==> config.mk <==
export PLATFORM = ihp-sg13g2
export DESIGN_NAME = moore_seq_param
export DESIGN_NICKNAME = d
export VERILOG_FILES = /design/src/rtl/moore_seq_pkg.sv /design/src/rtl/moore_dwell_cnt.sv /design/src/rtl/moore_seq_param.sv
export SDC_FILE = /design/constraint.sdc
export NUM_CORES = 1
export LEC_CHECK = 0
export BUFFER_PORTS_ARGS = -buffer_cell sg13g2_buf_4
export CORE_MARGIN = 20
export CORE_UTILIZATION = 50
export DETAILED_ROUTE_END_ITERATION = 10
export GPL_TIMING_DRIVEN = 0
export PLACE_DENSITY_LB_ADDON = 0.25
export SYNTH_ARGS = -nofsm -noshare
export SYNTH_HDL_FRONTEND = slang
export SYNTH_SLANG_ARGS = --single-unit
==> constraint.sdc <==
create_clock -name clk -period 3.2 [get_ports clk]
set_input_delay 0.64 -clock clk [delete_from_list [all_inputs] [get_ports clk]]
set_output_delay 0.64 -clock clk [all_outputs]
set_load 0.01 [all_outputs]
==> src/rtl/moore_seq_pkg.sv <==
// moore_seq_pkg: state encodings and ring ordering shared by the
// moore_seq_param sequencer and its dwell counter.
package moore_seq_pkg;

  // 3-bit state encodings; 6 and 7 are unused and treated as illegal.
  localparam logic [2:0] S_LOAD = 3'd0;
  localparam logic [2:0] S_A    = 3'd1;
  localparam logic [2:0] S_B    = 3'd2;
  localparam logic [2:0] S_SUM  = 3'd3;
  localparam logic [2:0] S_DIFF = 3'd4;
  localparam logic [2:0] S_MAX  = 3'd5;

  // Ring direction values.
  localparam logic DIR_FWD = 1'b0;
  localparam logic DIR_REV = 1'b1;

  // Next state around the ring. Forward is LOAD->A->B->SUM->DIFF->MAX->LOAD,
  // reverse walks the same ring backwards. Any illegal code recovers to LOAD.
  function automatic logic [2:0] state_next(input logic [2:0] state, input logic dir);
    logic [2:0] nxt;
    case (state)
      S_LOAD:  nxt = (dir == DIR_REV) ? S_MAX  : S_A;
      S_A:     nxt = (dir == DIR_REV) ? S_LOAD : S_B;
      S_B:     nxt = (dir == DIR_REV) ? S_A    : S_SUM;
      S_SUM:   nxt = (dir == DIR_REV) ? S_B    : S_DIFF;
      S_DIFF:  nxt = (dir == DIR_REV) ? S_SUM  : S_MAX;
      S_MAX:   nxt = (dir == DIR_REV) ? S_DIFF : S_LOAD;
      default: nxt = S_LOAD;
    endcase
    return nxt;
  endfunction

endpackage

==> src/rtl/moore_dwell_cnt.sv <==
// moore_dwell_cnt: counts 0..DWELL-1 within a state and flags the last
// cycle (tc). hold freezes the count; clr forces it back to zero.
module moore_dwell_cnt #(
  parameter int unsigned DWELL = 1
) (
  input  logic clk,
  input  logic reset,
  input  logic hold,
  input  logic clr,
  output logic tc
);

  // A single-cycle dwell still needs a one-bit counter that never moves.
  localparam int unsigned CW = (DWELL > 32'd1) ? $clog2(DWELL) : 32'd1;
  localparam logic [CW-1:0] TERM = CW'(DWELL - 32'd1);

  logic [CW-1:0] cnt_d;
  logic [CW-1:0] cnt_q;

  assign tc = (cnt_q == TERM);

  // Next count: clear wins, then hold freezes, then wrap at terminal count.
  always_comb begin
    cnt_d = cnt_q;
    if (clr) begin
      cnt_d = {CW{1'b0}};
    end else if (hold) begin
      cnt_d = cnt_q;
    end else if (tc) begin
      cnt_d = {CW{1'b0}};
    end else begin
      cnt_d = cnt_q + CW'(32'd1);
    end
  end

  // Count register, cleared asynchronously by the active-low reset.
  always_ff @(posedge clk or negedge reset) begin
    if (!reset) begin
      cnt_q <= {CW{1'b0}};
    end else begin
      cnt_q <= cnt_d;
    end
  end

endmodule

==> src/rtl/moore_seq_param.sv <==
// moore_seq_param: parametrised Moore sequencer. Latches two operands when
// leaving LOAD and walks a ring of output states (A, B, sum, difference,
// unsigned max), dwelling DWELL cycles in each. All outputs are registered.
module moore_seq_param
  import moore_seq_pkg::*;
#(
  parameter int unsigned WIDTH  = 3,
  parameter int unsigned DWELL  = 1,
  parameter int unsigned REV_EN = 1
) (
  input  logic             clk,
  input  logic             reset,
  input  logic             flag,
  input  logic             hold,
  input  logic [WIDTH-1:0] a,
  input  logic [WIDTH-1:0] b,
  output logic [WIDTH-1:0] out,
  output logic [2:0]       state_o,
  output logic             wrap
);

  localparam logic REV_ON = (REV_EN != 32'd0);

  logic [2:0]       state_d;
  logic [2:0]       state_q;
  logic [WIDTH-1:0] ra_d;
  logic [WIDTH-1:0] ra_q;
  logic [WIDTH-1:0] rb_d;
  logic [WIDTH-1:0] rb_q;
  logic [WIDTH-1:0] out_d;
  logic [WIDTH-1:0] out_q;
  logic             wrap_d;
  logic             wrap_q;

  logic             tc_s;
  logic             illegal_s;
  logic             dir_s;
  logic             advance_s;

  // Output value for a given state and operand pair; arithmetic wraps
  // modulo 2^WIDTH and max favours ra on a tie.
  function automatic logic [WIDTH-1:0] decode(input logic [2:0] st,
                                              input logic [WIDTH-1:0] x,
                                              input logic [WIDTH-1:0] y);
    logic [WIDTH-1:0] v;
    case (st)
      S_LOAD:  v = {WIDTH{1'b0}};
      S_A:     v = x;
      S_B:     v = y;
      S_SUM:   v = x + y;
      S_DIFF:  v = x - y;
      S_MAX:   v = (x >= y) ? x : y;
      default: v = {WIDTH{1'b0}};
    endcase
    return v;
  endfunction

  // Illegal codes escape to LOAD on the next edge regardless of hold.
  assign illegal_s = (state_q > S_MAX);
  assign dir_s     = REV_ON ? flag : DIR_FWD;
  assign advance_s = tc_s & ~hold;

  moore_dwell_cnt #(
    .DWELL (DWELL)
  ) u_dwell (
    .clk   (clk),
    .reset (reset),
    .hold  (hold),
    .clr   (illegal_s),
    .tc    (tc_s)
  );

  // Next state and operand capture; operands load only on the LOAD exit edge.
  always_comb begin
    state_d = state_q;
    ra_d    = ra_q;
    rb_d    = rb_q;
    if (illegal_s) begin
      state_d = S_LOAD;
    end else if (advance_s) begin
      if (state_q == S_LOAD) begin
        ra_d = a;
        rb_d = b;
      end else begin
        ra_d = ra_q;
        rb_d = rb_q;
      end
      state_d = state_next(state_q, dir_s);
    end else begin
      state_d = state_q;
    end
  end

  // Output decode from the next state so out moves on the same edge as the
  // state; wrap marks the edge that re-enters LOAD from elsewhere.
  always_comb begin
    out_d  = decode(state_d, ra_d, rb_d);
    wrap_d = (state_d == S_LOAD) && (state_q != S_LOAD);
  end

  // State, operand and output registers with asynchronous active-low reset.
  always_ff @(posedge clk or negedge reset) begin
    if (!reset) begin
      state_q <= S_LOAD;
      ra_q    <= {WIDTH{1'b0}};
      rb_q    <= {WIDTH{1'b0}};
      out_q   <= {WIDTH{1'b0}};
      wrap_q  <= 1'b0;
    end else begin
      state_q <= state_d;
      ra_q    <= ra_d;
      rb_q    <= rb_d;
      out_q   <= out_d;
      wrap_q  <= wrap_d;
    end
  end

  assign out     = out_q;
  assign state_o = state_q;
  assign wrap    = wrap_q;

endmodule

==> ihp-sg13g2_excerpts/config.mk <==
# Excerpt of ihp-sg13g2/config.mk
# A value set with ?= is a default, which the design's own settings replace.
export DONT_USE_CELLS += \
sg13g2_lgcp_1 \
sg13g2_sighold \
sg13g2_slgcp_1 \
sg13g2_dfrbp_2
export IO_PLACER_V ?= Metal2
export IO_PLACER_H ?= Metal3
export MIN_ROUTING_LAYER    ?= Metal2
export MAX_ROUTING_LAYER    ?= Metal5
==> ihp-sg13g2_excerpts/tech.lef <==
# Excerpt of ihp-sg13g2/lef/sg13g2_tech.lef
LAYER Metal1
  TYPE ROUTING ;
  DIRECTION HORIZONTAL ;
  PITCH 0.42 ;
  WIDTH 0.16 ;
END Metal1
LAYER Metal2
  TYPE ROUTING ;
  DIRECTION VERTICAL ;
  PITCH 0.48 ;
  WIDTH 0.20 ;
END Metal2
LAYER Metal3
  TYPE ROUTING ;
  DIRECTION HORIZONTAL ;
  PITCH 0.42 ;
  WIDTH 0.20 ;
END Metal3
LAYER Metal4
  TYPE ROUTING ;
  DIRECTION VERTICAL ;
  PITCH 0.48 ;
  WIDTH 0.20 ;
END Metal4
LAYER Metal5
  TYPE ROUTING ;
  DIRECTION HORIZONTAL ;
  PITCH 0.42 ;
  WIDTH 0.20 ;
END Metal5
# Excerpt of ihp-sg13g2/lef/sg13g2_stdcell.lef
SITE CoreSite
  CLASS CORE ;
  SIZE 0.48 BY 3.78 ;
END CoreSite
==> ihp-sg13g2_excerpts/setRC.tcl <==
# Excerpt of ihp-sg13g2/setRC.tcl
# kohm/um and pF/um, for estimates until the routed wires are extracted.
set_layer_rc -layer Metal2 -resistance 2.53519E-03 -capacitance 1.69121E-04
set_layer_rc -layer Metal3 -resistance 1.54329E-03 -capacitance 1.82832E-04
set_layer_rc -layer Metal4 -resistance 6.31424E-04 -capacitance 1.66454E-04
set_layer_rc -layer Metal5 -resistance 6.84051E-04 -capacitance 8.57431E-05
set_wire_rc -signal -resistance 2.07259E-03 -capacitance 1.73072E-04
set_wire_rc -clock -resistance 2.48603E-03 -capacitance 1.44812E-04
==> ihp-sg13g2_excerpts/cells.lib <==
/* Excerpt of the cell library that the flow read, with its values unchanged. It holds, for a
   selection of cell families, the type with the most instances after synthesis (run 1). Some cells
   of the worst setup path after synthesis (run 1) are included. Some of that path's arcs have their
   delay table, with only the index points near the path's slews and loads. Where several tables fit
   an arc's edges, the slowest sets its delay; tables that set no delay on this path are left out.
   Everything else is left out. */
/* ihp-sg13g2/lib/sg13g2_stdcell_typ_1p20V_25C.lib */
library (sg13g2_stdcell_typ_1p20V_25C) {
  delay_model : table_lookup;
  capacitive_load_unit (1,pf);
  leakage_power_unit : "1pW";
  time_unit : "1ns";
  voltage_unit : "1V";
  input_threshold_pct_fall : 50;
  input_threshold_pct_rise : 50;
  nom_temperature : 25;
  nom_voltage : 1.2;
  output_threshold_pct_fall : 50;
  output_threshold_pct_rise : 50;
  slew_lower_threshold_pct_fall : 20;
  slew_lower_threshold_pct_rise : 20;
  slew_upper_threshold_pct_fall : 80;
  slew_upper_threshold_pct_rise : 80;
  operating_conditions (sg13g2_stdcell_typ_1p20V_25C) {
    process : 1;
    temperature : 25;
    voltage : 1.2;
  }
  lu_table_template (TIMING_DELAY_7x7ds1) {
    variable_1 : input_net_transition;
    variable_2 : total_output_net_capacitance;
  }
  cell (sg13g2_a21oi_1) {
    area : 9.072;
    cell_leakage_power : 114.477;
    pin (Y) {
      direction : "output";
      function : "!((A1*A2)+B1)";
      max_capacitance : 0.3;
    }
    pin (A1) {
      direction : "input";
      capacitance : 0.00301392;
    }
    pin (A2) {
      direction : "input";
      capacitance : 0.00304949;
    }
    pin (B1) {
      direction : "input";
      capacitance : 0.00287829;
    }
  }
  cell (sg13g2_buf_8) {
    area : 23.5872;
    pin (X) {
      direction : "output";
      function : "A";
      max_capacitance : 2.4;
      timing () {
        related_pin : "A";
        timing_sense : positive_unate;
        timing_type : combinational;
        cell_rise (TIMING_DELAY_7x7ds1) {
          index_1 ("0.174, 0.3294");
          index_2 ("0.001, 0.1872, 0.312");
          values ( \
            "0.118276, 0.194256, 0.23788", \
            "0.153844, 0.234287, 0.277558" \
          );
        }
        cell_fall (TIMING_DELAY_7x7ds1) {
          index_1 ("0.0186, 0.0966");
          index_2 ("0.001, 0.1872, 0.312");
          values ( \
            "0.0630408, 0.128584, 0.164302", \
            "0.100198, 0.166951, 0.202729" \
          );
        }
      }
    }
    pin (A) {
      direction : "input";
      capacitance : 0.00856578;
    }
  }
  cell (sg13g2_dfrbpq_1) {
    area : 48.9888;
    cell_leakage_power : 510.516;
    pin (Q) {
      direction : "output";
      function : "IQ";
      max_capacitance : 0.3;
    }
    pin (CLK) {
      direction : "input";
      capacitance : 0.00276968;
    }
    pin (D) {
      direction : "input";
      capacitance : 0.00141962;
    }
    pin (RESET_B) {
      direction : "input";
      capacitance : 0.00508666;
    }
    ff (IQ,IQN) {
      clear : "RESET_B'";
      clocked_on : "CLK";
      next_state : "D";
    }
  }
  cell (sg13g2_inv_1) {
    area : 5.4432;
    cell_leakage_power : 63.0032;
    pin (Y) {
      direction : "output";
      function : "!(A)";
      max_capacitance : 0.3;
    }
    pin (A) {
      direction : "input";
      capacitance : 0.00286745;
    }
  }
  cell (sg13g2_mux2_2) {
    area : 19.9584;
    pin (X) {
      direction : "output";
      function : "(!S*A0)+(S*A1)";
      max_capacitance : 0.6;
      timing () {
        related_pin : "S";
        timing_sense : negative_unate;
        timing_type : combinational;
        when : "(A0 * !A1)";
        cell_fall (TIMING_DELAY_7x7ds1) {
          index_1 ("0.0186, 0.0966, 0.174");
          index_2 ("0.001, 0.0468, 0.078");
          values ( \
            "0.15996, 0.238554, 0.27659", \
            "0.193317, 0.272163, 0.310003", \
            "0.214624, 0.293276, 0.331283" \
          );
        }
      }
    }
    pin (A0) {
      direction : "input";
      capacitance : 0.00277208;
    }
    pin (A1) {
      direction : "input";
      capacitance : 0.00287527;
    }
    pin (S) {
      direction : "input";
      capacitance : 0.00504218;
    }
  }
  cell (sg13g2_nand2_2) {
    area : 10.8864;
    pin (Y) {
      direction : "output";
      function : "!(A*B)";
      max_capacitance : 0.6;
      timing () {
        related_pin : "A";
        timing_sense : negative_unate;
        timing_type : combinational;
        cell_rise (TIMING_DELAY_7x7ds1) {
          index_1 ("0.0186, 0.0966, 0.174");
          index_2 ("0.001, 0.0468, 0.078");
          values ( \
            "0.0204448, 0.0866931, 0.130066", \
            "0.0389719, 0.129352, 0.17423", \
            "0.0479238, 0.162963, 0.213153" \
          );
        }
      }
    }
    pin (A) {
      direction : "input";
      capacitance : 0.00559162;
    }
    pin (B) {
      direction : "input";
      capacitance : 0.00571313;
    }
  }
  cell (sg13g2_nor2_1) {
    area : 7.2576;
    cell_leakage_power : 82.9235;
    pin (Y) {
      direction : "output";
      function : "!(A+B)";
      max_capacitance : 0.3;
    }
    pin (A) {
      direction : "input";
      capacitance : 0.00304068;
    }
    pin (B) {
      direction : "input";
      capacitance : 0.00291906;
    }
  }
  cell (sg13g2_nor4_2) {
    area : 21.7728;
    pin (Y) {
      direction : "output";
      function : "!(A+B+C+D)";
      max_capacitance : 0.6;
      timing () {
        related_pin : "A";
        timing_sense : negative_unate;
        timing_type : combinational;
        cell_rise (TIMING_DELAY_7x7ds1) {
          index_1 ("0.0186, 0.0966");
          index_2 ("0.001, 0.0468, 0.078");
          values ( \
            "0.111204, 0.386114, 0.570494", \
            "0.13666, 0.41212, 0.597162" \
          );
        }
      }
    }
    pin (A) {
      direction : "input";
      capacitance : 0.00575888;
    }
    pin (B) {
      direction : "input";
      capacitance : 0.00571716;
    }
    pin (C) {
      direction : "input";
      capacitance : 0.00567206;
    }
    pin (D) {
      direction : "input";
      capacitance : 0.00553397;
    }
  }
  cell (sg13g2_o21ai_1) {
    area : 9.072;
    cell_leakage_power : 126.64;
    pin (Y) {
      direction : "output";
      function : "!((A1+A2)*B1)";
      max_capacitance : 0.3;
      timing () {
        related_pin : "B1";
        timing_sense : negative_unate;
        timing_type : combinational;
        when : "(!A1 * A2)";
        cell_fall (TIMING_DELAY_7x7ds1) {
          index_1 ("0.0186, 0.0966, 0.174");
          index_2 ("0.001, 0.0234");
          values ( \
            "0.0305325, 0.125421", \
            "0.0513187, 0.164905", \
            "0.0623565, 0.198658" \
          );
        }
      }
    }
    pin (A1) {
      direction : "input";
      capacitance : 0.00337155;
    }
    pin (A2) {
      direction : "input";
      capacitance : 0.0033406;
    }
    pin (B1) {
      direction : "input";
      capacitance : 0.00320963;
    }
  }
  cell (sg13g2_xor2_1) {
    area : 14.5152;
    pin (X) {
      direction : "output";
      function : "(A^B)";
      max_capacitance : 0.3;
      timing () {
        related_pin : "B";
        timing_sense : positive_unate;
        timing_type : combinational;
        when : "!A";
        cell_rise (TIMING_DELAY_7x7ds1) {
          index_1 ("0.0186, 0.0966");
          index_2 ("0.001, 0.0234");
          values ( \
            "0.0748588, 0.203347", \
            "0.106176, 0.236836" \
          );
        }
      }
    }
    pin (A) {
      direction : "input";
      capacitance : 0.00574527;
    }
    pin (B) {
      direction : "input";
      capacitance : 0.00513561;
    }
  }
}
# Word level (Yosys, flattened, before mapping)
# Cells that the tools add are included.
# classes
add_sub_neg	3
n_mul	0
div_mod_pow	0
magnitude_cmp	2
n_eq_ne	11
shift	0
mux	20
bitwise	3
n_reduce_logical	4
# op_table
operator	n
$mux W3	13
$pmux W3 S6	1
$pmux W3 S5	1
$eq A3 B2 Y1 const B	4
$eq A3 B3 Y1 const B	4
$eq A3 B1 Y1 const B	2
$logic_not A3 Y1	2
$mux W2	2
$add A3 B3 Y3	1
$ge A3 B3 Y1	1
$gt A3 B3 Y1 const B	1
$mux W1	3
$reduce_bool A3 Y1	1
$sub A3 B3 Y3	1
$ne A2 B1 Y1 const B	1
$not A1 Y1	2
$add A1 B1 Y1 const B	1
$and A1 B1 Y1	1
$logic_and A1 B1 Y1	1
# word_totals
ff_bits	14
latchBits	0
mem_bits_rw	0
rom_bits	0
in_bits	10
out_inout_bits	7
elab_cells	49
memories	0

# Longest topological paths before layout
# Gate-level depths: netlist (run 1).
# logic_depth
ltp_word	7
mapped_depth	9
depth_no_buf	7

# Cells and area by module
# Synthesis (run 1) repeated with hierarchy kept, for this count alone.
# hier_totals
cells_unflattened	147
area_unflattened_um2	2001.1
# by_module_without_submodules
module	instances	cells_per_inst	area_per_inst_um2	seq_area_each_um2
moore_seq_param	1	145	1986.6	636.9
moore_dwell_cnt	1	2	14.5	0.0

# Worst setup path after synthesis (run 1)
# OpenSTA, ideal clock, no wires.
# synth_timing
path_kind	input -> register
startpoint	input hold
endpoint	register out_q[2], in the netlist out[2]
setup_time_ps	126
arrival_ps	1602
required_time_ps	3074
path_slack_ps	1472
cell_stages	9
n_path_buf	2
cell_sequence	buf_8 -> nor4_2 -> buf_8 -> mux2_2 -> nand2_2 -> o21ai_1 -> o21ai_1 -> xor2_1 -> o21ai_1
# synth_via
elab_chain_cells	7
elab_cells_between_ends	18
classes_between	add/sub: 2; order compare: 1; eq/ne: 5; mux: 8; bitwise: 2
# synth_lines
element	line_no	source
start: declaration	moore_seq_param.sv:14	input logic hold,
$not A1 Y1 *	moore_seq_param.sv:61	assign advance_s = tc_s & ~hold;
$and A1 B1 Y1 *	moore_seq_param.sv:61	
$mux W3 *	moore_seq_param.sv:80	end else if (advance_s) begin
$mux W3 *	moore_seq_param.sv:78	if (illegal_s) begin
net ra_d[1]	moore_seq_param.sv:26	logic [WIDTH-1:0] ra_d;
$ge A3 B3 Y1	moore_seq_param.sv:52	S_MAX: v = (x >= y) ? x : y;
$mux W3	moore_seq_param.sv:52	
$pmux W3 S5 *	moore_seq_param.sv:46	case (st)
net out_d[2]	moore_seq_param.sv:30	logic [WIDTH-1:0] out_d;
end signal: assignment	moore_seq_param.sv:107	out_q <= {WIDTH{1'b0}};
end signal: assignment	moore_seq_param.sv:113	out_q <= out_d;
end: declaration	moore_seq_param.sv:31	logic [WIDTH-1:0] out_q;
# The timed path passes the listed nets; every way through them passes the cells marked *.
# A chain may end at the register's enable or synchronous reset.

# Final worst setup path (run 1)
# layout_timing
startpoint	input hold
endpoint	register out_q[1], in the netlist out[1]
# layout_via
elab_chain_cells	7
elab_cells_between_ends	18
classes_between	add/sub: 2; order compare: 1; eq/ne: 5; mux: 8; bitwise: 2
# layout_lines
element	line_no
$not A1 Y1 *	moore_seq_param.sv:61
$and A1 B1 Y1 *	moore_seq_param.sv:61
$mux W3	moore_seq_param.sv:80
$mux W3	moore_seq_param.sv:78
$ge A3 B3 Y1	moore_seq_param.sv:52
$mux W3	moore_seq_param.sv:52
$pmux W3 S5 *	moore_seq_param.sv:46
net out_d[1]	moore_seq_param.sv:30
# Marked as above.

# Use of the excerpt's cells after synthesis (run 1)
# synth_cell_usage
cell	n	total_area_um2
o21ai_1	32	290.3
a21oi_1	16	145.2
nor2_1	15	108.9
dfrbpq_1	13	636.9
inv_1	13	70.8
buf_8	3	70.8
mux2_2	3	59.9
xor2_1	2	29.0
nor4_2	1	21.8
nand2_2	1	10.9
types not in the excerpt (17)	67	712.8
all cells	166	2157.1

# Slew, load and delay along the worst setup path after synthesis (run 1)
# OpenSTA, ideal clock, no wires.
# synth_path_start
path_kind	input -> register
port_arrival_ns	0.6400
# synth_path_arcs
cell	arc	edge_in_out	in_slew_ns	load_pF	cell_delay_ns
buf_8	A -> X	fall -> fall	0.0000	0.0318	0.0650
nor4_2	A -> Y	fall -> rise	0.0268	0.0240	0.2519
buf_8	A -> X	rise -> rise	0.2608	0.0382	0.1538
mux2_2	S -> X	rise -> fall	0.0429	0.0132	0.1912
nand2_2	A -> Y	fall -> rise	0.0522	0.0033	0.0323
o21ai_1	B1 -> Y	rise -> fall	0.0277	0.0031	0.0422
o21ai_1	B1 -> Y	fall -> rise	0.0460	0.0052	0.0505
xor2_1	B -> X	rise -> rise	0.0925	0.0035	0.1193
o21ai_1	A2 -> Y	rise -> fall	0.0680	0.0014	0.0560
# synth_capture
arrival_ns	1.6021
required_time_ns	3.0743
path_slack_ns	1.4722

==> impl_metrics.csv, run 1 <==
group,metric,value,unit
clock_network,cts_tree,"done",
timing,max_freq,0.4738,GHz
clock_network,cts_buffers,3,
placed_design,dp.cells,192,
power,vdd_drop_max,0.003043,V
synth,ys_warn_count,1,
setup_path,worstPathRequired,3.24,ns
clock_network,cts_root_buffer,"buf_2",
setup_path,crit_buf_inv,6,
floorplanning,rows,16,
synth,syn_area_per_cell,13.00,µm²
layout,final_common_cell,"o21ai_1",
layout,final_cells,196,
placed_design,place_hpwl,3774,µm
floorplanning,die_h,105.7,µm
setup_path,critPathKind,"in2reg",
power,power_leakage,102.8,nW
synth,yosysTopAreaCellShare,29.52,%
setup_path,worstPathCellList,"buf_8 > buf_1 > nor4_2 > buf_8 > buf_1 > inv_1 > a21oi_1 > a22oi_1 > inv_1 > mux2_1 > o21ai_1",
clock_network,hold_buffers,0,
layout,nets,207,
setup_path,path_max_fanout,8,
drt,drc,0,
drt,wl_metal2,2180,µm
drt,wl_per_cell,23.06,µm
layout,fill_cells,226,
clock_network,cts.path.max_buffers,2,
clock_network,cts_max_level,1,
drt,drt_wl_total,4519,µm
clock_network,cts_setup_buffers,0,
clock_network,path_clk_slew,0.07,ns
synth,synth_nets,176,
clock_network,cts_resized,0,
timing,grt_setup_unrepaired,"no",
global_routing,antenna_found_initial,0,
floorplanning,fp.dieW,105.7,µm
drt,wl_metal4,369,µm
placed_design,place_congestion,0.4999,
power,swShare,39.22,%
global_routing,grt_pass1_wl,7581,µm
power,intPower,0.0006131,W
power,p_seq_share,36.4,%
synth,syn_area,0.002157,mm²
timing,drv_slew,0,
global_routing,grt_pass1_vias,1245,
clock_network,clock_latency,0.17,ns
timing,final-setup-viol-count,0,
floorplanning,die_area,0.01117,mm²
run,cap_violations,0,
layout,drive_gt1_share,14.29,%
timing,finalCriticalPeriod,2.111,ns
synth,synth-seq-cells,13,
synth,synth_cells,166,
global_routing,track_usage,6.035,%
layout,num_antenna_cells,0,
setup_path,start_kind,"input pin",
floorplanning,core-area,0.003948,mm²
drt,highest_layer,"Metal4",
timing,clock_skew,0.003424,ns
global_routing,grt_max_degree,9,
power,pwr-share-clk,5.0,%
drt,first_iter_violations,147,
synth,yosys.area.top_type,"dfrbpq_1",
setup_path,crit_family,"buffers and inverters",
floorplanning,start_util,54.64,%
timing,fin_tns_setup,0,ns
timing,hold_viol,0,
floorplanning,taps,0,
global_routing,grt.overflow.total,0,
synth,synthDistinctLibCells,27,
layout,layout_common_cells,"o21ai_1, buf_1, a21oi_1",
power,pwr-share-comb,58.6,%
synth,yosysSeqAreaShare,29.52,%
drt,drt_first_pass_iters,4,
run_status,outcome,"completed",
timing,tightest_slew,0.3434,ns
setup_path,end_kind,"flop",
drt,num_vias,1305,
setup_path,crit_arrival,2.15,ns
timing,post-route-period-util,65.96,%
power,powerDensity,405.6,mW/mm²
synth,synthFlopType,"dfrbpq_1",
setup_path,max_stage_delay,0.35,ns
drt,route.metal3.wl,1970,µm
layout,syn2layout_area_growth,15.31,%
placed_design,port_buffers,15,
timing,drv_fanout,0,
drt,drtAntennaViolNets,0,
min_path,hold_class,"reg2reg",
power,p_total,0.001009,W
synth,synthTopCellsByArea,"dfrbpq_1, o21ai_1, a21oi_1",
drt,avgViaCountPerCell,6.658,
timing,max_slew_margin,86.31,%
setup_path,cp_slowest_cell,"nor4_2",
floorplanning,io_pins,17,
clock_network,cts.sinks,13,
power,power_switching,0.0003957,W
## cells by family (layout without fill, tap and decap cells)
group                     count (synthesis)  count (layout)  share of synthesized area, %
muxes                                     9               9                         7.823
DFF                                      13              13                         29.52
xor gates and xnor gates                  7               7                         4.710
AOI/OAI and AO/OA                        61              61                         27.66
buffers and inverters                    23              53                         9.000
and+or+nand+nor                          53              53                         21.28
## per-layer routing
metal   up-vias  track usage (%)
Metal4        0                0
Metal5        -                0
Metal2      575            16.46
Metal3       84            8.727
Metal1      646                -
## sequential cells by signal (all words and copies together) (netlist names)
name and count:
out 3, ra_q 3, rb_q 3, state_o 3
wrap 1
## cells in the mapped netlist, drive strengths merged (2+ instances only)
master	number
a21oi	17
a221oi	4
a22oi	7
and2	2
buf	10
dfrbpq	13
inv	13
mux2	9
nand2	10
nand2b	8
nand3	5
nor2	15
nor2b	4
nor3	3
o21ai	32
or2	3
xnor2	5
xor2	2
## tightest hold or removal path, delay by kind of cell, from the launching register on
family / cells / cell delay (ns)
buffers and inverters: 1 / 0.05
DFF: 1 / 0.20
AOI/OAI and AO/OA: 1 / 0.08
## power groups by stage
stage,registers [W],clock network [W],logic (W)
global placement,0.000370,0,0.000541
floorplan,0.000364,0,0.000419
CTS,0.000367,0.0000513,0.000586
global route,0.000372,0.0000574,0.000651
finish,0.000367,0.0000506,0.000591
detailed placement,0.000369,0,0.000587
## metrics by stage
stage | area (µm²) | setup WS [ns] | hold slack (ns) | util, %
after floorplan | 2157 | 1.472 | 0.3183 | -
after global placement | 2375 | 1.330 | 0.3551 | 60.16
after detailed placement | 2455 | 0.9122 | 0.3605 | 62.18
after CTS | 2488 | 1.090 | 0.3743 | 63.01
after global routing | 2488 | 0.9754 | 0.3891 | 63.01
final | 2488 | 1.089 | 0.3738 | 63.01
## area by class of cell
type / instances / area, µm² / share of cell area (%)
inverter: 13 / 70.76 / 2.845
timing repair buffer: 26 / 297.6 / 11.96
sequential: 13 / 636.9 / 25.60
clock buffer: 3 / 27.22 / 1.094
multi-input combinational: 130 / 1326 / 53.32
clock inverter: 1 / 5.443 / 0.2188
buffer: 10 / 123.4 / 4.960
## final timing paths
path	cells past startpoint	end	startpoint	slack, ns
max in group asynchronous	3	ra_q[2]$_DFF_PN0_	reset	2.08
min in group asynchronous	2	state_o[1]$_DFF_PN0_	reset	0.84
max	11	out[1]$_DFF_PN0_	hold	1.09
min	2	ra_q[2]$_DFF_PN0_	ra_q[2]$_DFF_PN0_	0.37
min reg2reg	2	ra_q[2]$_DFF_PN0_	ra_q[2]$_DFF_PN0_	0.37
max reg2reg	11	out[1]$_DFF_PN0_	state_o[1]$_DFF_PN0_	1.31
Power figures use the tool's default switching activity.
==> run 2: changes to the inputs <==
clock period = 1.9 ns   (was 3.2 ns; I/O delays follow)
==> impl_metrics.csv, run 2 (same netlist as run 1, synthesis figures left out) <==
group,metric,value,unit
timing,grt_setup_unrepaired,"no",
clock_network,cts_resized,0,
global_routing,antenna_found_initial,0,
setup_path,r2r-end,"out[1]$_DFF_PN0_",
placed_design,place_congestion,0.4999,
global_routing,grt.overflow.total,0,
floorplanning,taps,0,
clock_network,cts_buffers,3,
layout,layout_common_cells,"o21ai_1, buf_1, a21oi_1",
layout,num_antenna_cells,0,
clock_network,cts.path.max_buffers,2,
clock_network,clock_latency,0.17,ns
floorplanning,io_pins,17,
layout,drive_gt1_share,14.50,%
floorplanning,die_area,0.01117,mm²
floorplanning,rows,16,
power,vdd_drop_max,0.005089,V
setup_path,critPathKind,"in2reg",
drt,first_iter_violations,160,
floorplanning,core-area,0.003948,mm²
setup_path,path_max_fanout,8,
setup_path,endpoint,"out[1]$_DFF_PN0_",
drt,wl_per_cell,22.98,µm
clock_network,cts_tree,"done",
layout,final_common_cell,"o21ai_1",
placed_design,port_buffers,15,
setup_path,end_kind,"flop",
drt,drt_first_pass_iters,4,
layout,final_util,63.79,%
timing,clock_skew,0.002950,ns
timing,max_slew_margin,91.51,%
run_status,outcome,"completed",
layout,final_cells,200,
run,cap_violations,0,
global_routing,grt_pass1_vias,1245,
setup_path,crit_family,"buffers and inverters",
clock_network,cts.sinks,13,
setup_path,r2r_setup_slack,0.18,ns
drt,drt_wl_total,4596,µm
drt,avgViaCountPerCell,6.595,
floorplanning,start_util,54.64,%
floorplanning,die_h,105.7,µm
setup_path,cp_slowest_cell,"buf_1",
placed_design,dp_slack,-0.1278,ns
clock_network,hold_buffers,0,
timing,holdWs,0.3769,ns
timing,hold_viol,0,
layout,nets,211,
timing,post-route-period-util,91.40,%
floorplanning,fp.dieW,105.7,µm
layout,syn2layout_area_growth,16.74,%
drt,drc,0,
clock_network,cts_setup_buffers,0,
setup_path,max_stage_delay,0.17,ns
setup_path,start_kind,"input pin",
setup_path,timing.rr.start,"state_o[1]$_DFF_PN0_",
min_path,hold_class,"reg2reg",
setup_path,crit_buf_inv,7,
setup_path,setup.worst_path.start,"hold",
timing,drv_slew,0,
clock_network,cts_max_level,1,
placed_design,place_hpwl,3774,µm
timing,final-setup-viol-count,0,
timing,max_freq,0.5759,GHz
setup_path,cp.depth,12,
power,power_leakage,101.0,nW
timing,drv_fanout,0,
setup_path,worstPathRequired,1.94,ns
global_routing,grt_pass1_wl,7581,µm
setup_path,worstPathCellList,"buf_8 > buf_1 > nor4_2 > buf_2 > buf_8 > buf_1 > inv_1 > a21oi_1 > a22oi_1 > inv_1 > mux2_1 > o21ai_1",
placed_design,dp.cells,192,
timing,layout_setup_ws,0.1635,ns
power,powerDensity,681.2,mW/mm²
global_routing,track_usage,6.035,%
drt,drtAntennaViolNets,0,
timing,finalCriticalPeriod,1.737,ns
setup_path,rr_worst_depth,12,
drt,num_vias,1319,
global_routing,grt_max_degree,9,
timing,tightest_slew,0.2129,ns
clock_network,cts_root_buffer,"buf_2",
setup_path,crit_arrival,1.78,ns
clock_network,path_clk_slew,0.07,ns
## run 2: changes by cell type in the layout (fill, tap and decap cells not counted), sizes merged
cell,change
buf,+4
## run 2: how the worst min path moves through the flow
stage                      startpoint           endpoint  slack [ns]  cells after the start
floorplan           ra_q[2]$_DFF_PN0_  ra_q[2]$_DFF_PN0_        0.32                      2
global route                     a[2]  ra_q[2]$_DFF_PN0_        0.39                      3
global placement    ra_q[2]$_DFF_PN0_  ra_q[2]$_DFF_PN0_        0.36                      2
finish              ra_q[2]$_DFF_PN0_  ra_q[2]$_DFF_PN0_        0.38                      2
detailed placement  ra_q[2]$_DFF_PN0_  ra_q[2]$_DFF_PN0_        0.36                      2
CTS                 ra_q[2]$_DFF_PN0_  ra_q[2]$_DFF_PN0_        0.37                      2
## run 2: per-stage QoR
step	instance area (µm²)	total power [W]	setup TNS (ns)
2_1_floorplan	2157	0.001319	0
3_3_place_gp	2375	0.001534	0
3_5_place_dp	2455	0.001610	-0.3337
4_1_cts	2488	0.001691	0
5_1_grt	2518	0.001834	0
6_report	2518	0.001716	0
## run 2: routing by layer
| layer | track usage, % | up-vias | routed length [µm] |
|---|---|---|---|
| Metal4 | 0 | 0 | 313 |
| Metal2 | 16.46 | 590 | 2289 |
| Metal1 | - | 654 | - |
| Metal3 | 8.727 | 75 | 1993 |
| Metal5 | 0 | - | 0 |
## run 2: area by class of cell
class | instances | area, µm²
fillers | 225 | 1430
inverters | 13 | 70.76
repair buffers | 30 | 328.4
clock inverters | 1 | 5.443
flip-flops and latches | 13 | 636.9
plain buffers | 10 | 123.4
multi-input cells | 130 | 1326
clock buffers | 3 | 27.22
## run 2: worst reg2reg max path, delay by kind of cell, from the launching register on
kind,cells,stage delay [ns]
compound gates,3,0.30
buf+inv,7,0.80
flops,1,0.21
mux,1,0.17
simple gates,1,0.11
## run 2: where the power goes
part | switching (W) | internal (W)
clock network | 0.0000519 | 0.0000332
logic | 0.000548 | 0.000463
registers | 0.0000745 | 0.000545
total | 0.000674 | 0.00104
==> run 3: changes to the inputs <==
CORE_ASPECT_RATIO = 2   (was default)
CORE_UTILIZATION = 28   (was 50)
GPL_ROUTABILITY_DRIVEN = 0   (was default)
RECOVER_POWER = 50   (was default)
==> impl_metrics.csv, run 3 (same netlist as run 1, synthesis figures left out) <==
group,metric,value,unit
floorplanning,core-area,0.007432,mm²
clock_network,path_clk_slew,0.05,ns
run_status,outcome,"completed",
clock_network,clock_latency,0.17,ns
timing,drv_slew,0,
clock_network,cts.sinks,13,
drt,first_iter_violations,148,
layout,fill_cells,520,
clock_network,cts_tree,"done",
setup_path,cp.depth,12,
timing,max_freq,0.5725,GHz
setup_path,path_max_fanout,8,
layout,syn2layout_area_growth,16.82,%
floorplanning,io_pins,17,
power,powerDensity,696.3,mW/mm²
min_path,holdPathStages,2,
clock_network,cts_buffers,3,
setup_path,setup.worst_path.start,"hold",
setup_path,max_stage_delay,0.17,ns
timing,grt_setup_unrepaired,"no",
run,cap_violations,0,
min_path,hold_class,"reg2reg",
drt,drt_first_pass_iters,4,
layout,drive_gt1_share,12.56,%
setup_path,worstPathRequired,1.94,ns
global_routing,metal4_usage,0.5152,%
drt,avgViaCountPerCell,6.583,
setup_path,end_kind,"flop",
setup_path,crit_arrival,1.79,ns
floorplanning,taps,0,
timing,post-route-period-util,91.93,%
setup_path,crit_buf_inv,7,
global_routing,metal2_usage,15.42,%
floorplanning,die_h,164.1,µm
timing,layout_setup_ws,0.1534,ns
drt,num_vias,1310,
floorplanning,rows,32,
global_routing,busiest_layer,"Metal2",
layout,final_common_cell,"o21ai_1",
timing,hold_viol,0,
power,power_leakage,314.2,nW
setup_path,timing.rr.start,"state_o[1]$_DFF_PN0_",
timing,holdWs,0.3882,ns
layout,final_util,33.91,%
setup_path,critPathKind,"in2reg",
setup_path,worstPathCellList,"buf_8 > buf_1 > nor4_2 > buf_2 > buf_8 > buf_1 > inv_1 > a21oi_1 > a22oi_1 > inv_1 > mux2_1 > o21ai_1",
timing,max_slew_margin,90.88,%
clock_network,cts_max_level,1,
setup_path,rr_worst_depth,12,
global_routing,grt_pass1_wl,8006,µm
timing,final-setup-viol-count,0,
setup_path,cp_slowest_cell,"buf_1",
clock_network,cts.path.max_buffers,2,
timing,finalCriticalPeriod,1.747,ns
timing,tightest_slew,0.2287,ns
timing,clock_skew,0.0003267,ns
global_routing,grt_pass1_vias,1186,
power,vdd_drop_max,0.005271,V
setup_path,start_kind,"input pin",
placed_design,dp_slack,-0.1744,ns
global_routing,track_usage,4.525,%
timing,drv_fanout,0,
drt,wl_per_cell,26.51,µm
setup_path,r2r_setup_slack,0.18,ns
min_path,holdCritStartpoint,"ra_q[2]$_DFF_PN0_",
drt,drt_wl_total,5275,µm
global_routing,gr-usage-metal3,4.067,%
floorplanning,die_area,0.01675,mm²
layout,num_antenna_cells,0,
clock_network,hold_buffers,0,
clock_network,cts_root_buffer,"buf_4",
drt,drtAntennaViolNets,0,
global_routing,antenna_found_initial,0,
floorplanning,fp.dieW,102.1,µm
layout,layout_common_cells,"o21ai_1, buf_1, a21oi_1",
placed_design,port_buffers,15,
global_routing,grt_max_degree,9,
global_routing,grt.overflow.total,0,
layout,nets,210,
floorplanning,start_util,29.03,%
timing,fin_tns_setup,0,ns
drt,drc,0,
placed_design,place_hpwl,4465,µm
setup_path,crit_family,"buffers and inverters",
-- run 3: path summary, 6_finish.rpt --
| path | to |
|---|---|
| max | out[1]$_DFF_PN0_ |
| min | ra_q[2]$_DFF_PN0_ |
| max reg2reg | out[1]$_DFF_PN0_ |
| min reg2reg | ra_q[2]$_DFF_PN0_ |
| max in group asynchronous | rb_q[0]$_DFF_PN0_ |
| min in group asynchronous | ra_q[0]$_DFF_PN0_ |
-- run 3: stage by stage --
| step | cell area, µm² | total power (W) | std cells |
|---|---|---|---|
| final | 2520 | 0.001755 | 199 |
| after global routing | 2520 | 0.001886 | 199 |
| after CTS | 2504 | 0.001759 | 196 |
| after floorplan | 2157 | 0.001319 | 166 |
| after detailed placement | 2455 | 0.001641 | 192 |
| after global placement | 2375 | 0.001606 | 181 |
-- run 3: worst reg2reg max path: cells and delay by family, from the launching register on --
family / cells / stage delay [ns]
AOI/OAI and AO/OA: 3 / 0.29
buffers and inverters: 7 / 0.80
DFF: 1 / 0.20
muxes: 1 / 0.17
and+or+nand+nor: 1 / 0.12
-- run 3: layout make-up --
class | count | area, µm² | area share (%)
buffer | 10 | 123.4 | 4.896
clock buffer | 3 | 43.55 | 1.728
clock inverter | 1 | 5.443 | 0.2160
inverter | 13 | 70.76 | 2.808
multi-input combinational | 130 | 1326 | 52.63
sequential | 13 | 636.9 | 25.27
timing repair buffer | 29 | 313.9 | 12.46
-- run 3: repair_timing --
item,CTS,global route
endpoints found under the setup margin,1,3
resized for setup,0,0
setup buffers,0,3
pin swaps,1,1
-- run 3: layer usage --
metal | part of all wire (%) | routed length [µm] | vias to the layer above
Metal5 | 0 | 0 | -
Metal4 | 12 | 617 | 0
Metal3 | 27 | 1435 | 72
Metal2 | 61 | 3221 | 579
Metal1 | - | - | 659
-- run 3: report_power, final --
group	internal [W]	switching, W
Sequential	0.000547	0.0000701
Combinational	0.000454	0.000568
Clock	0.0000598	0.0000554
Total	0.00106	0.000694
